[src/rtl/uart_pkg.sv]
// Shared types and legal parameter ranges for the UART transmit/receive blocks.
package uart_pkg;

    localparam int DATA_W_MIN       = 5;
    localparam int DATA_W_MAX       = 9;
    localparam int CLKS_PER_BIT_MIN = 2;

    typedef enum logic [2:0] {
        IDLE,
        START,
        DATA,
        PARITY,
        STOP
    } uart_tx_state_e;

    typedef enum logic [1:0] {
        NONE = 2'b00,
        EVEN = 2'b01,
        ODD  = 2'b10
    } uart_parity_e;

endpackage

[src/rtl/uart_baud_gen.sv]
// Bit-period timer: pulses o_tick on the last clock of every serial bit.
module uart_baud_gen #(
    parameter int CLKS_PER_BIT = 16
) (
    input  logic i_clk,
    input  logic i_rst,
    input  logic i_clear,
    output logic o_tick
);

    localparam int                CNT_W   = $clog2(CLKS_PER_BIT);
    localparam logic [CNT_W-1:0]  CNT_MAX = CNT_W'(CLKS_PER_BIT - 1);

    logic [CNT_W-1:0] count;

    // NOTE: registered state uses <= so every flop samples pre-edge values.
    always_ff @(posedge i_clk or posedge i_rst) begin
        if (i_rst) begin
            count <= '0;
        end else if (i_clear || count == CNT_MAX) begin
            count <= '0;
        end else begin
            count <= count + CNT_W'(1);
        end
    end

    assign o_tick = (count == CNT_MAX);

endmodule

[src/rtl/uart_tx_frame.sv]
// UART transmitter: valid/ready word input, start + DATA_W bits + optional
// parity + one or two stop bits, each CLKS_PER_BIT clocks long.
module uart_tx_frame
    import uart_pkg::*;
#(
    parameter int DATA_W       = 8,
    parameter int CLKS_PER_BIT = 16
) (
    input  logic              i_clk,
    input  logic              i_rst,
    input  logic [DATA_W-1:0] i_data,
    input  logic              i_valid,
    output logic              o_ready,
    input  logic [1:0]        i_parity,
    input  logic              i_stop2,
    output logic              o_uart_tx,
    output logic              o_busy,
    output logic              o_done
);

    if (DATA_W < DATA_W_MIN || DATA_W > DATA_W_MAX) begin : g_bad_data_w
        $error("uart_tx_frame: DATA_W out of range");
    end
    if (CLKS_PER_BIT < CLKS_PER_BIT_MIN) begin : g_bad_clks_per_bit
        $error("uart_tx_frame: CLKS_PER_BIT out of range");
    end

    localparam int               BIT_W    = $clog2(DATA_W + 1);
    localparam logic [BIT_W-1:0] LAST_BIT = BIT_W'(DATA_W - 1);

    uart_tx_state_e    state;
    logic [DATA_W-1:0] shift;
    logic [BIT_W-1:0]  bit_cnt;
    logic              par_en;
    logic              par_bit;
    logic              stop2;
    logic              tx;
    logic              done;
    logic              tick;
    logic              par_next;

    // Odd parity is the inverse of even parity over the same data bits.
    assign par_next = (^i_data) ^ (i_parity == ODD);

    // Holding the timer clear while idle aligns bit periods to the accept edge.
    uart_baud_gen #(
        .CLKS_PER_BIT(CLKS_PER_BIT)
    ) u_baud_gen (
        .i_clk  (i_clk),
        .i_rst  (i_rst),
        .i_clear(state == IDLE),
        .o_tick (tick)
    );

    always_ff @(posedge i_clk or posedge i_rst) begin
        if (i_rst) begin
            state   <= IDLE;
            shift   <= '0;
            bit_cnt <= '0;
            par_en  <= 1'b0;
            par_bit <= 1'b0;
            stop2   <= 1'b0;
            tx      <= 1'b1;
            done    <= 1'b0;
        end else begin
            done <= 1'b0;
            case (state)
                IDLE: begin
                    if (i_valid) begin
                        shift   <= i_data;
                        par_bit <= par_next;
                        par_en  <= (i_parity == EVEN) || (i_parity == ODD);
                        stop2   <= i_stop2;
                        bit_cnt <= '0;
                        tx      <= 1'b0;
                        state   <= START;
                    end
                end
                START: begin
                    if (tick) begin
                        tx    <= shift[0];
                        state <= DATA;
                    end
                end
                DATA: begin
                    if (tick) begin
                        shift <= shift >> 1;
                        if (bit_cnt == LAST_BIT) begin
                            bit_cnt <= '0;
                            if (par_en) begin
                                tx    <= par_bit;
                                state <= PARITY;
                            end else begin
                                tx    <= 1'b1;
                                state <= STOP;
                            end
                        end else begin
                            bit_cnt <= bit_cnt + BIT_W'(1);
                            tx      <= shift[1];
                        end
                    end
                end
                PARITY: begin
                    if (tick) begin
                        tx    <= 1'b1;
                        state <= STOP;
                    end
                end
                STOP: begin
                    // bit_cnt marks whether the first of two stop bits is done.
                    if (tick) begin
                        if (stop2 && bit_cnt == '0) begin
                            bit_cnt <= BIT_W'(1);
                        end else begin
                            bit_cnt <= '0;
                            done    <= 1'b1;
                            state   <= IDLE;
                        end
                    end
                end
                default: begin
                    tx    <= 1'b1;
                    state <= IDLE;
                end
            endcase
        end
    end

    assign o_ready   = (state == IDLE);
    assign o_busy    = (state != IDLE);
    assign o_uart_tx = tx;
    assign o_done    = done;

endmodule

[config.mk]
export PLATFORM = ihp-sg13g2
export DESIGN_NAME = uart_tx_frame
export DESIGN_NICKNAME = d
export VERILOG_FILES = /design/src/rtl/uart_pkg.sv /design/src/rtl/uart_baud_gen.sv /design/src/rtl/uart_tx_frame.sv
export SDC_FILE = /design/constraint.sdc
export NUM_CORES = 1
export LEC_CHECK = 0
export BUFFER_PORTS_ARGS = -buffer_cell sg13g2_buf_2
export CORE_AREA = 18 18 89 110
export CTS_CLUSTER_SIZE = 5
export DETAILED_ROUTE_END_ITERATION = 7
export DIE_AREA = 0 0 107 128
export PLACE_DENSITY = 0.62
export SETUP_SLACK_MARGIN = 0.5
export SLEW_MARGIN = 30
export SYNTH_ARGS = -nofsm -noshare
export SYNTH_HDL_FRONTEND = slang
export SYNTH_SLANG_ARGS = --single-unit
[constraint.sdc]
create_clock -name i_clk -period 1.05 [get_ports i_clk]
set_input_delay 0.21 -clock i_clk [delete_from_list [all_inputs] [get_ports i_clk]]
set_output_delay 0.21 -clock i_clk [all_outputs]
set_load 0.1 [all_outputs]
[ihp-sg13g2_excerpts/config.mk]
# Excerpt of ihp-sg13g2/config.mk
# A value set with ?= is a default, which the design's own settings replace.
export DONT_USE_CELLS += \
sg13g2_lgcp_1 \
sg13g2_sighold \
sg13g2_slgcp_1 \
sg13g2_dfrbp_2
export CORE_MARGIN ?= 17.5
export PLACE_DENSITY ?= 0.65
export MIN_ROUTING_LAYER    ?= Metal2
export MAX_ROUTING_LAYER    ?= Metal5
[ihp-sg13g2_excerpts/tech.lef]
# Excerpt of ihp-sg13g2/lef/sg13g2_tech.lef
LAYER Metal1
  TYPE ROUTING ;
  DIRECTION HORIZONTAL ;
  PITCH 0.42 ;
  WIDTH 0.16 ;
END Metal1
LAYER Metal2
  TYPE ROUTING ;
  DIRECTION VERTICAL ;
  PITCH 0.48 ;
  WIDTH 0.20 ;
END Metal2
LAYER Metal3
  TYPE ROUTING ;
  DIRECTION HORIZONTAL ;
  PITCH 0.42 ;
  WIDTH 0.20 ;
END Metal3
LAYER Metal4
  TYPE ROUTING ;
  DIRECTION VERTICAL ;
  PITCH 0.48 ;
  WIDTH 0.20 ;
END Metal4
LAYER Metal5
  TYPE ROUTING ;
  DIRECTION HORIZONTAL ;
  PITCH 0.42 ;
  WIDTH 0.20 ;
END Metal5
# Excerpt of ihp-sg13g2/lef/sg13g2_stdcell.lef
SITE CoreSite
  CLASS CORE ;
  SIZE 0.48 BY 3.78 ;
END CoreSite
[ihp-sg13g2_excerpts/setRC.tcl]
# Excerpt of ihp-sg13g2/setRC.tcl
# Resistance in kohm and capacitance in pF, per um of wire. Final timing uses extracted values instead.
set_layer_rc -layer Metal2 -resistance 2.53519E-03 -capacitance 1.69121E-04
set_layer_rc -layer Metal3 -resistance 1.54329E-03 -capacitance 1.82832E-04
set_layer_rc -layer Metal4 -resistance 6.31424E-04 -capacitance 1.66454E-04
set_layer_rc -layer Metal5 -resistance 6.84051E-04 -capacitance 8.57431E-05
set_wire_rc -signal -resistance 2.07259E-03 -capacitance 1.73072E-04
set_wire_rc -clock -resistance 2.48603E-03 -capacitance 1.44812E-04
[ihp-sg13g2_excerpts/cells.lib]
/* Parts of the Liberty data used for synthesis and timing (excerpt, values as in the source).
   Cells: for some kinds of gate, the type with the most total area after synthesis (run 1). Some
   cells of the worst setup path after synthesis (run 1) are included. Delay tables are given for
   some arcs of that path, cut to the rows and columns near its slews and loads. Everything else is
   left out. */
/* ihp-sg13g2/lib/sg13g2_stdcell_typ_1p20V_25C.lib */
library (sg13g2_stdcell_typ_1p20V_25C) {
  delay_model : table_lookup;
  capacitive_load_unit (1,pf);
  leakage_power_unit : "1pW";
  time_unit : "1ns";
  voltage_unit : "1V";
  nom_temperature : 25;
  nom_voltage : 1.2;
  operating_conditions (sg13g2_stdcell_typ_1p20V_25C) {
    process : 1;
    temperature : 25;
    voltage : 1.2;
  }
  lu_table_template (TIMING_DELAY_7x7ds1) {
    variable_1 : input_net_transition;
    variable_2 : total_output_net_capacitance;
  }
  cell (sg13g2_buf_1) {
    area : 7.2576;
    pin (X) {
      direction : "output";
      function : "A";
      max_capacitance : 0.3;
      timing () {
        related_pin : "A";
        timing_sense : positive_unate;
        timing_type : combinational;
        cell_fall (TIMING_DELAY_7x7ds1) {
          index_1 ("0.0186, 0.0966, 0.174");
          index_2 ("0.0234, 0.039");
          values ( \
            "0.107891, 0.142774", \
            "0.142136, 0.177085", \
            "0.163464, 0.198522" \
          );
        }
      }
    }
    pin (A) {
      direction : "input";
      capacitance : 0.00226339;
    }
  }
  cell (sg13g2_dfrbpq_1) {
    area : 48.9888;
    cell_leakage_power : 510.516;
    pin (Q) {
      direction : "output";
      function : "IQ";
      max_capacitance : 0.3;
      timing () {
        related_pin : "CLK";
        timing_sense : non_unate;
        timing_type : rising_edge;
        cell_fall (TIMING_DELAY_7x7ds1) {
          index_1 ("0.0186, 0.0966, 0.174");
          index_2 ("0.001, 0.0234");
          values ( \
            "0.154285, 0.209118", \
            "0.191894, 0.246853", \
            "0.217177, 0.272107" \
          );
        }
      }
    }
    pin (CLK) {
      direction : "input";
      capacitance : 0.00276968;
    }
    pin (D) {
      direction : "input";
      capacitance : 0.00141962;
    }
    pin (RESET_B) {
      direction : "input";
      capacitance : 0.00508666;
    }
    ff (IQ,IQN) {
      clear : "RESET_B'";
      clocked_on : "CLK";
      next_state : "D";
    }
  }
  cell (sg13g2_inv_1) {
    area : 5.4432;
    pin (Y) {
      direction : "output";
      function : "!(A)";
      max_capacitance : 0.3;
      timing () {
        related_pin : "A";
        timing_sense : negative_unate;
        timing_type : combinational;
        cell_fall (TIMING_DELAY_7x7ds1) {
          index_1 ("0.6408, 1.263, 2.5074");
          index_2 ("0.0648, 0.108");
          values ( \
            "0.457674, 0.59548", \
            "0.633677, 0.820791", \
            "0.883179, 1.1421" \
          );
        }
      }
    }
    pin (A) {
      direction : "input";
      capacitance : 0.00286745;
    }
  }
  cell (sg13g2_mux2_1) {
    area : 18.144;
    cell_leakage_power : 246.339;
    pin (X) {
      direction : "output";
      function : "(!S*A0)+(S*A1)";
      max_capacitance : 0.3;
    }
    pin (A0) {
      direction : "input";
      capacitance : 0.00278055;
    }
    pin (A1) {
      direction : "input";
      capacitance : 0.00288461;
    }
    pin (S) {
      direction : "input";
      capacitance : 0.00505031;
    }
  }
  cell (sg13g2_nand2_1) {
    area : 7.2576;
    cell_leakage_power : 81.2456;
    pin (Y) {
      direction : "output";
      function : "!(A*B)";
      max_capacitance : 0.3;
    }
    pin (A) {
      direction : "input";
      capacitance : 0.00288593;
    }
    pin (B) {
      direction : "input";
      capacitance : 0.00297812;
    }
  }
  cell (sg13g2_nor3_1) {
    area : 9.072;
    pin (Y) {
      direction : "output";
      function : "!(A+B+C)";
      max_capacitance : 0.3;
      timing () {
        related_pin : "A";
        timing_sense : negative_unate;
        timing_type : combinational;
        cell_rise (TIMING_DELAY_7x7ds1) {
          index_1 ("0.0966, 0.174");
          index_2 ("0.108, 0.18");
          values ( \
            "1.04405, 1.67329", \
            "1.06613, 1.6956" \
          );
        }
      }
    }
    pin (A) {
      direction : "input";
      capacitance : 0.00301098;
    }
    pin (B) {
      direction : "input";
      capacitance : 0.00302226;
    }
    pin (C) {
      direction : "input";
      capacitance : 0.00289876;
    }
  }
  cell (sg13g2_o21ai_1) {
    area : 9.072;
    cell_leakage_power : 126.64;
    pin (Y) {
      direction : "output";
      function : "!((A1+A2)*B1)";
      max_capacitance : 0.3;
    }
    pin (A1) {
      direction : "input";
      capacitance : 0.00337155;
    }
    pin (A2) {
      direction : "input";
      capacitance : 0.0033406;
    }
    pin (B1) {
      direction : "input";
      capacitance : 0.00320963;
    }
  }
  cell (sg13g2_xnor2_1) {
    area : 14.5152;
    cell_leakage_power : 194.767;
    pin (Y) {
      direction : "output";
      function : "!(A^B)";
      max_capacitance : 0.3;
    }
    pin (A) {
      direction : "input";
      capacitance : 0.00562179;
    }
    pin (B) {
      direction : "input";
      capacitance : 0.00508831;
    }
  }
}
# == Word level (Yosys, flattened, before mapping) ==
# Cells that the tools add are included.
# classes
addsub,2
div_mod_pow,0
n_eq_ne,15
n_reduce_logical,14
bitwise,2
multipliers,0
n_mux,29
n_shift,0
order_cmp,0
# op_table
operator,n
$mux 3,8
$mux 4,5
$mux 8,2
$pmux 8 s2,1
$pmux 3 s5,1
$ne 2x2->1 const B,7
$pmux 4 s3,1
$mux 1,10
$add 4x1->4 const B,2
$reduce_xor 8->1,1
$reduce_and 7->1,1
$eq 3x2->1 const B,2
$reduce_bool 3->1,2
$pmux 1 s5,1
$reduce_and 5->1,1
$eq 4x3->1 const B,1
$eq 4x4->1 const B,1
$logic_not 4->1,1
$reduce_and 4->1,1
$eq 3x1->1 const B,1
$eq 3x3->1 const B,1
$logic_not 3->1,1
$reduce_and 3->1,1
$eq 2x1->1 const B,1
other kinds (7),8
# totals
rom_bits,0
in_bits,14
wordCells,71
mem_bits_rw,0
out_inout_bits,4
n_memories,0
register_bits,24
latch_bits,0

# == Depth between registers and ports, before layout ==
# Gate-level depths: netlist (run 1).
# depth
ltp_word,5
mapped_depth,8
ltp_nobuf,5

# == Modules after synthesis ==
# From an unflattened synthesis (run 1), not the netlist that was laid out.
# unflattened
hier_cells,135
hier_area_um2,2463.9
# by_module_without_submodules
mod,seq_area_each_um2,cells_each,area_each_um2,n_inst
uart_tx_frame,979.8,119,2160.9,1
uart_baud_gen,196.0,16,303.0,1

# == Worst setup path after synthesis (run 1) ==
# No wires, ideal clock.
# synth_timing
kind,reg2out
start,register state[2]
end,output o_busy
path_stages_with_launch,4
arrival_time_ns,2.227
path_buffers,1
slack_ns,-1.387
required_ns,0.840
cell_sequence,dfrbpq_1 buf_1 nor3_1 inv_1
# synth_via
elab_chain_len,1
# synth_lines
item,line,source
from (decl),uart_tx_frame.sv:31,uart_tx_state_e state;
from (signal assigned),uart_tx_frame.sv:57,state <= IDLE;
from (signal assigned),uart_tx_frame.sv:76,state <= START;
from (signal assigned),uart_tx_frame.sv:82,state <= DATA;
$reduce_bool 3->1,uart_tx_frame.sv:130,assign o_busy = (state != IDLE);
to (decl),uart_tx_frame.sv:17,"output logic o_busy,"
# No other way between the ends.

# == Worst setup path in the final report (run 1) ==
# layout_timing
start,register state[2]
end,output o_ready
# layout_via
elab_chain_len,1
# layout_lines
item,line,source
$logic_not 3->1,uart_tx_frame.sv:129,assign o_ready = (state == IDLE);
to (decl),uart_tx_frame.sv:13,"output logic o_ready,"
# No other way between the ends.

# == Cells and area after synthesis (run 1), for the excerpt's cell types ==
# synth_cell_usage
cell,n,total_area_um2
dfrbpq_1,24,1175.7
mux2_1,19,344.7
xnor2_1,10,145.2
o21ai_1,9,81.6
nand2_1,10,72.6
nor3_1,8,72.6
inv_1,8,43.5
buf_1,2,14.5
other types (20),47,497.1
all cells,137,2447.6

# == Worst setup path after synthesis (run 1), arc by arc ==
# No wires, ideal clock.
# synth_path_start
kind,reg2out
launch_clock_arrival_ns,0.0000
# synth_arcs
cell,pins,edge_in_out,in_slew_ns,fanout,load_pF,arc_delay_ns,t_out_ns
dfrbpq_1,CLK -> Q,rise -> fall,0.0000,4,0.0095,0.1660,0.1660
buf_1,A -> X,fall -> fall,0.0388,10,0.0292,0.1297,0.2958
nor3_1,A -> Y,fall -> rise,0.0972,6,0.1150,1.1049,1.4007
inv_1,A -> Y,rise -> fall,1.4265,1,0.1000,0.8266,2.2273
# synth_path_end
arrival_time_ns,2.2273
required_ns,0.8400
slack_ns,-1.3873

==> results of run 1 <==
stage by stage:
| stage | setup WS [ps] | hold slack, ps | util (%) | instances |
|---|---|---|---|---|
| finish | 9.77 | 205 | 51.4 | 197 |
| global route | -77.7 | 196 | 51.4 | 197 |
| CTS | -7.86 | 200 | 49.8 | 194 |
| detailed placement | 19.7 | 279 | 43.3 | 171 |
| global placement | 32.3 | 273 | 43.3 | 171 |
| floorplan | -341 | 260 | - | 137 |
critical path: stages (launching register included):
cell and delay, ps:
dfrbpq_2 210, buf_8 80, nor3_2 170, buf_8 160
repair_timing:
item / 4_1_cts / 5_1_grt
setup buffers: 15 / 3
hold buffers: 0 / 0
gates resized for setup: 34 / 20
gates cloned: 0 / 0
pin swaps: 9 / 15
setup endpoints to repair: 28 / 28
worst max path at each step:
stage	from	endpoint	slack [ps]	cells after the start
after floorplan	state[2]	o_busy	-340	3
after global placement	u_baud_gen.count[3]	shift[6]	30	5
after detailed placement	u_baud_gen.count[3]	state[0]	20	6
after CTS	state[2]	o_ready	-8	3
after global routing	state[2]	shift[3]	-80	6
final	state[2]	o_ready	10	3
layout make-up:
type	count	area share, %
Sequential cell	24	36.4
Inverter	9	2.09
Timing Repair Buffer	59	22.1
Multi-Input combinational cell	97	36.6
Clock buffer	8	2.87
routing by layer:
| layer | part of all wire (%) | vias to the layer above | track usage [%] |
|---|---|---|---|
| Metal2 | 54 | 526 | 14.1 |
| Metal3 | 39 | 50 | 6.98 |
| Metal4 | 6.8 | 0 | 0.177 |
| Metal1 | - | 610 | - |
| Metal5 | 0 | - | 0 |
cell usage after synthesis:
master	number	area, um^2
buf_8	2	47.2
buf_1	2	14.5
inv_1	8	43.5
nor2_1	5	36.3
nand3b_1	1	12.7
nor2_2	1	10.9
a21oi_1	4	36.3
a221oi_1	1	14.5
xnor2_1	10	145
o21ai_1	9	81.6
nor3_1	8	72.6
dfrbpq_1	24	1180
nand3_1	6	54.4
nand2_1	10	72.6
nand2b_1	7	63.5
xor2_1	2	29.0
nor4_1	1	10.9
and2_1	3	27.2
and4_1	1	14.5
buf_4	1	14.5
mux2_1	19	345
nor2b_1	2	18.1
inv_2	1	7.26
and3_1	1	12.7
nand4_1	3	32.7
a22oi_1	1	10.8
buf_2	2	18.1
a21o_1	2	25.4
report_power, final:
| group | internal (mW) | total [mW] | switching (mW) |
|---|---|---|---|
| sequential | 1.64 | 1.78 | 0.134 |
| combinational | 0.635 | 1.24 | 0.603 |
| clock | 0.208 | 0.414 | 0.206 |
kinds of logic (layout without fill, tap and decap cells):
family	count (synthesis)	count (layout)	share of synthesized area (%)
flip-flops	24	24	48.0
multiplexers	19	19	14.1
buffers and inverters	16	76	5.93
XOR/XNOR	12	12	7.12
AND/OR/NAND/NOR	49	49	17.9
AO/OA/AOI/OAI	17	17	6.89
flip-flops by register name, indices dropped and copies added, names as in the netlist:
signal,flops
stop2,1
shift,8
par_bit,1
bit_cnt,4
o_done,1
u_baud_gen.count,4
par_en,1
state,3
o_uart_tx,1
==> reports/metrics.cfg, run 1 <==
[yosys]
syn_avg_cell_area_um2 = 17.9
syn_inst = 137
yosysSeqAreaShare_pct = 48.0
ys_types = 28
synth_nets = 151
yosysWarnings = 1
ys_ff_latch = 24
synthesis.area_mm2 = 0.00245

[clock_tree]
cts_max_path_buffers = 2
tritoncts = done
ctsRootBufferMaster = buf_4
h-tree-depth = 2
cts.clk_slew.worst_paths_ps = 50
clkLatencyLatePin_ps = 200
clkSinkCount = 24
cts_made_buffers = 5

[floorplan]
core_mm2 = 0.00640
tap_cells = 0
start_util_pct = 38.2
die_area_mm2 = 0.0137
dieWidth_um = 107
die_y_um = 128
ios = 18
rows = 24

[timing]
tightest_slew_ps = 237
finalCriticalPeriod_ps = 1040
rsz0062_at_grt = yes
finalMaxSlewViolations = 0
setup_viol = 0
hold_viol = 0
drv_fanout = 0
slew-limit-headroom_pct = 90.6
finalCritPeriodShare_pct = 99.1
clock.fmax_mhz = 961
tns_ps = 0
final.setup_skew_ps = 4.06

[setup_path]
r2r_slack_ps = 20
end_kind = primary output
setup.worst_path.start_class = flop
r2r-end = shift[3]
crit_type = reg -> out
crit_arrival_ps = 830
required_ps = 840
critPathMaxFanout = 4
reg2reg_from = state[2]
worstRegToRegCells = 6

[detailed_routing]
drtPass1Iterations = 4
drc = 0
wl_metal3_um = 1840
wl_metal2_um = 2530
first_iter_violations = 80
route.metal4.wl_um = 320
antenna_left = 0
vias = 1186
wirelength_um = 4700
avgRoutedWirePerCell_um = 23.8
via_per_inst = 6.02

[global_routing]
grt_max_degree = 9
antenna_found_initial = 0
gr-usage-all-layers_pct = 5.11
grt_pass1_wl_um = 7390
grt_pass1_vias = 1174
gr-total-overflow = 0

[layout]
final_cell_mix = 26 x buf_2, 24 x buf_1, 19 x mux2_1, 12 x dfrbpq_2, 12 x dfrbpq_1
antenna-diode-count = 0
nFillCells = 370
regArea_mm2 = 0.00120
final_common_cell = buf_2
nets = 210
area_growth_pct = 34.5
multi_input_area_mm2 = 0.00120
drive_gt1_share_pct = 39.6
fin_area_mm2 = 0.00329

[pwr]
vdd_drop_max_v = 0.00775
p_leak_nw = 217
total_power_mw = 3.43
powerDensity_mw_per_mm2 = 1040

[placement]
port-buffer-count = 17
routabilityCongestion = 0.489
placed_area_mm2 = 0.00277
hpwl_um = 3300

[flow_run]
maxCapViolCount = 0

[status]
outcome = finished clean

[worst_hold_path]
hold_path.class = in -> reg
whs_path_depth = 2
holdCritStartpoint = i_stop2
min_to = stop2

Note: power is estimated with default switching activity, not from simulation.
==> run 2: changes to the inputs <==
--- a/config.mk
+++ b/config.mk
@@ -7,2 +7,3 @@
 export LEC_CHECK = 0
+export ABC_AREA = 1
 export BUFFER_PORTS_ARGS = -buffer_cell sg13g2_buf_2
@@ -12,3 +13,3 @@
 export DIE_AREA = 0 0 107 128
-export PLACE_DENSITY = 0.62
+export PLACE_DENSITY = 0.61
 export SETUP_SLACK_MARGIN = 0.5
==> constraint.sdc (replaced) <==
create_clock -name i_clk -period 1.05 [get_ports i_clk]
set_input_delay 0.105 -clock i_clk [delete_from_list [all_inputs] [get_ports i_clk]]
set_output_delay 0.105 -clock i_clk [all_outputs]
set_load 0.1 [all_outputs]
==> run 2 against run 1 <==
Maximum frequency up 2.1%. Register-to-register slack is essentially flat. Critical path depth increased by 4. Die area unchanged. Critical path type is now reg -> reg.
==> reports/metrics.cfg, run 2 <==
[global_routing]
grt_pass1_wl_um = 7700  ; was 7390 um
gr-usage-all-layers_pct = 5.21  ; was 5.11%
grt_pass1_vias = 1276  ; was 1174
antenna_found_initial = 0  ; unchanged
gr-total-overflow = 0  ; unchanged
grt_max_degree = 9  ; unchanged

[detailed_routing]
via_per_inst = 5.68  ; was 6.02
drc = 0  ; unchanged
antenna_left = 0  ; unchanged
drtPass1Iterations = 4  ; unchanged
vias = 1317  ; was 1186
avgRoutedWirePerCell_um = 21.4  ; was 23.8 um
first_iter_violations = 74  ; was 80
wirelength_um = 4960  ; was 4700 um

[yosys]
ys_types = 25  ; was 28
syn_inst = 168  ; was 137
synth_nets = 182  ; was 151
synthTopCellsByArea = dfrbpq_1 48%, o21ai_1 7.5%, nand2_1 7.2%  ; was dfrbpq_1 48%, mux2_1 14%, xnor2_1 5.9%
synthesis.area_mm2 = 0.00243  ; was 0.00245 mm^2
yosysTopAreaCell = dfrbpq_1  ; unchanged
yosysTopAreaCellShare_pct = 48.3  ; was 48.0%
yosysWarnings = 1  ; unchanged
yosys-top-cells-count = 24 x dfrbpq_1, 24 x nand2_1, 22 x inv_1, 20 x o21ai_1, 14 x nor2_1  ; was 24 x dfrbpq_1, 19 x mux2_1, 10 x nand2_1, 10 x xnor2_1, 9 x o21ai_1
yosysSeqAreaShare_pct = 48.3  ; was 48.0%
synthFlopType = dfrbpq_1  ; unchanged
syn_avg_cell_area_um2 = 14.5  ; was 17.9 um^2
ys_ff_latch = 24  ; unchanged

[setup_path]
required_ps = 1120  ; was 840 ps
crit_type = reg -> reg  ; was reg -> out
crit_arrival_ps = 1090  ; was 830 ps
critPathMaxFanout = 7  ; was 4
r2r-end = bit_cnt[1]  ; was shift[3]
worstRegToRegCells = 7  ; was 6
setup.worst_path.start_class = flop  ; unchanged
end_kind = flop  ; was primary output
reg2reg_from = u_baud_gen.count[1]  ; was state[2]
r2r_slack_ps = 30  ; was 20 ps

[pwr]
switching_share_pct = 32.2  ; was 27.5%
pwr-share-clk_pct = 9.3  ; was 12.1%
power.internal_mw = 2.98  ; was 2.49 mW
p_sw_mw = 1.42  ; was 0.943 mW
combPwrFrac_pct = 47.6  ; was 36.1%
powerDensity_mw_per_mm2 = 1290  ; was 1040 mW/mm^2
p_seq_share_pct = 43.1  ; was 51.8%
vdd_drop_max_v = 0.0137  ; was 0.00775 V
p_leak_nw = 214  ; was 217 nW

[floorplan]
core_mm2 = 0.00640  ; unchanged
tap_cells = 0  ; unchanged
die_y_um = 128  ; unchanged
dieWidth_um = 107  ; unchanged
rows = 24  ; unchanged
ios = 18  ; unchanged
start_util_pct = 38.0  ; was 38.2%
die_area_mm2 = 0.0137  ; unchanged

[timing]
clock.fmax_mhz = 982  ; was 961 MHz
finalCritPeriodShare_pct = 97.0  ; was 99.1%
tns_ps = 0  ; unchanged
finalMaxSlewViolations = 0  ; unchanged
post-route-worst-setup-slack_ps = 31.2  ; was 9.77 ps
drv_fanout = 0  ; unchanged
hold_ws_ps = 81.7  ; was 205 ps
hold_viol = 0  ; unchanged
finalCriticalPeriod_ps = 1020  ; was 1040 ps
setup_viol = 0  ; unchanged
rsz0062_at_grt = yes  ; unchanged
tightest_slew_ps = 210  ; was 237 ps
slew-limit-headroom_pct = 91.6  ; was 90.6%
final.setup_skew_ps = 7.87  ; was 4.06 ps

[layout]
antenna-diode-count = 0  ; unchanged
area_growth_pct = 40.4  ; was 34.5%
multi_input_area_mm2 = 0.00117  ; was 0.00120 mm^2
biggestRegsByFlops = shift: 8 flops, bit_cnt: 4 flops, u_baud_gen.count: 4 flops  ; unchanged
largest_reg_flops = 8  ; unchanged
final_common_cell = buf_1  ; was buf_2
nFillCells = 363  ; was 370
nets = 245  ; was 210
regArea_mm2 = 0.00119  ; was 0.00120 mm^2
stdcell_count = 232  ; was 197
final_cell_mix = 27 x buf_1, 21 x buf_2, 20 x o21ai_1, 19 x nand2_1, 16 x dfrbpq_1  ; was 26 x buf_2, 24 x buf_1, 19 x mux2_1, 12 x dfrbpq_2, 12 x dfrbpq_1
top_register = shift  ; unchanged
drive_gt1_share_pct = 36.6  ; was 39.6%

[status]
outcome = finished clean  ; unchanged

[worst_hold_path]
hold_path.class = in -> reg  ; unchanged
whs_path_depth = 3  ; was 2
holdCritStartpoint = i_data[7]  ; was i_stop2
min_to = shift[7]  ; was stop2

[placement]
dpl.cell_count = 197  ; was 171
place_ws_ps = 30.9  ; was 19.7 ps
port-buffer-count = 17  ; unchanged
hpwl_um = 3460  ; was 3300 um
routabilityCongestion = 0.476  ; was 0.489

[clock_tree]
clkSinkCount = 24  ; unchanged
cts_made_buffers = 5  ; unchanged
clkLatencyLatePin_ps = 200  ; about the same
ctsRootBufferMaster = buf_4  ; unchanged
cts_hold_buf = 0  ; unchanged
cts.clk_slew.worst_paths_ps = 50  ; about the same
h-tree-depth = 2  ; unchanged
tritoncts = done  ; unchanged
cts_max_path_buffers = 2  ; unchanged

[flow_run]
maxCapViolCount = 0  ; unchanged

[run 2: cell count changes after synthesis, sizes merged, moves of 2 or more]
cell    previous run  this run
xnor2             10         5
nor2               6        18
mux2              19         1
nor2b              2         4
o21ai              9        20
nand2b             7         9
inv                9        24
a21oi              4        13
buf                7         3
and2               3         0
nand2             10        26
[run 2: metal layers]
layer	wire (um)	up-vias	track usage (%)	part of all wire, %
Metal5	0	-	0	0
Metal4	173	0	0	3.5
Metal3	1840	38	7.17	37
Metal2	2940	592	14.5	59
Metal1	-	687	-	-
[run 2: repair_timing]
item,in CTS,in global routing
endpoints found under the setup margin,28,28
endpoints found under the hold margin,0,0
setup buffers,21,6
gates cloned,0,0
pin swaps,12,11
gates resized for setup,44,20
[run 2: cells by family (layout without fill, tap and decap cells)]
group,Yosys count,count (layout),synth area share (%)
simple gates,75,75,26.6
compound gates,35,35,13.7
buf+inv,27,91,7.08
flops,24,24,48.3
xor+xnor,6,6,3.58
mux,1,1,0.745
[run 2: power groups by stage]
stage | registers [mW] | clock network (mW) | logic [mW]
floorplan | 1.85 | 0 | 1.09
global placement | 1.88 | 0 | 1.41
detailed placement | 1.90 | 0 | 1.46
CTS | 1.88 | 0.426 | 1.91
global route | 1.93 | 0.454 | 2.29
finish | 1.90 | 0.408 | 2.09
[run 2: worst max-delay path by stage]
stage | start | slack, ps | end
6_report | u_baud_gen.count[1] | 30 | bit_cnt[1]
3_5_place_dp | u_baud_gen.count[1] | 30 | bit_cnt[1]
4_1_cts | u_baud_gen.count[0] | 60 | bit_cnt[1]
3_3_place_gp | u_baud_gen.count[1] | 50 | bit_cnt[1]
5_1_grt | u_baud_gen.count[1] | -80 | bit_cnt[1]
2_1_floorplan | state[2] | -120 | shift[0]
[run 2: cell type report]
type | count | area share [%]
Sequential cell | 24 | 34.8
Clock buffer | 8 | 2.76
Inverter | 24 | 4.78
Timing Repair Buffer | 59 | 23.5
Multi-Input combinational cell | 117 | 34.1
[run 2: stage by stage]
stage                     cell area, um^2  utilization, %  power, mW
after detailed placement             2710            42.3       3.36
after CTS                            3230            50.4       4.22
after floorplan                      2450               -       2.95
final                                3420            53.4       4.40
after global routing                 3420            53.4       4.67
after global placement               2710            42.3       3.29
[run 2: worst max-delay path: stages (launching register included)]
cell and delay, ps:
dfrbpq_2 190, nand3_1 120, nor2b_2 110, inv_2 50, a21oi_2 90, nor2b_2 210
nor2_2 60, a21oi_1 70
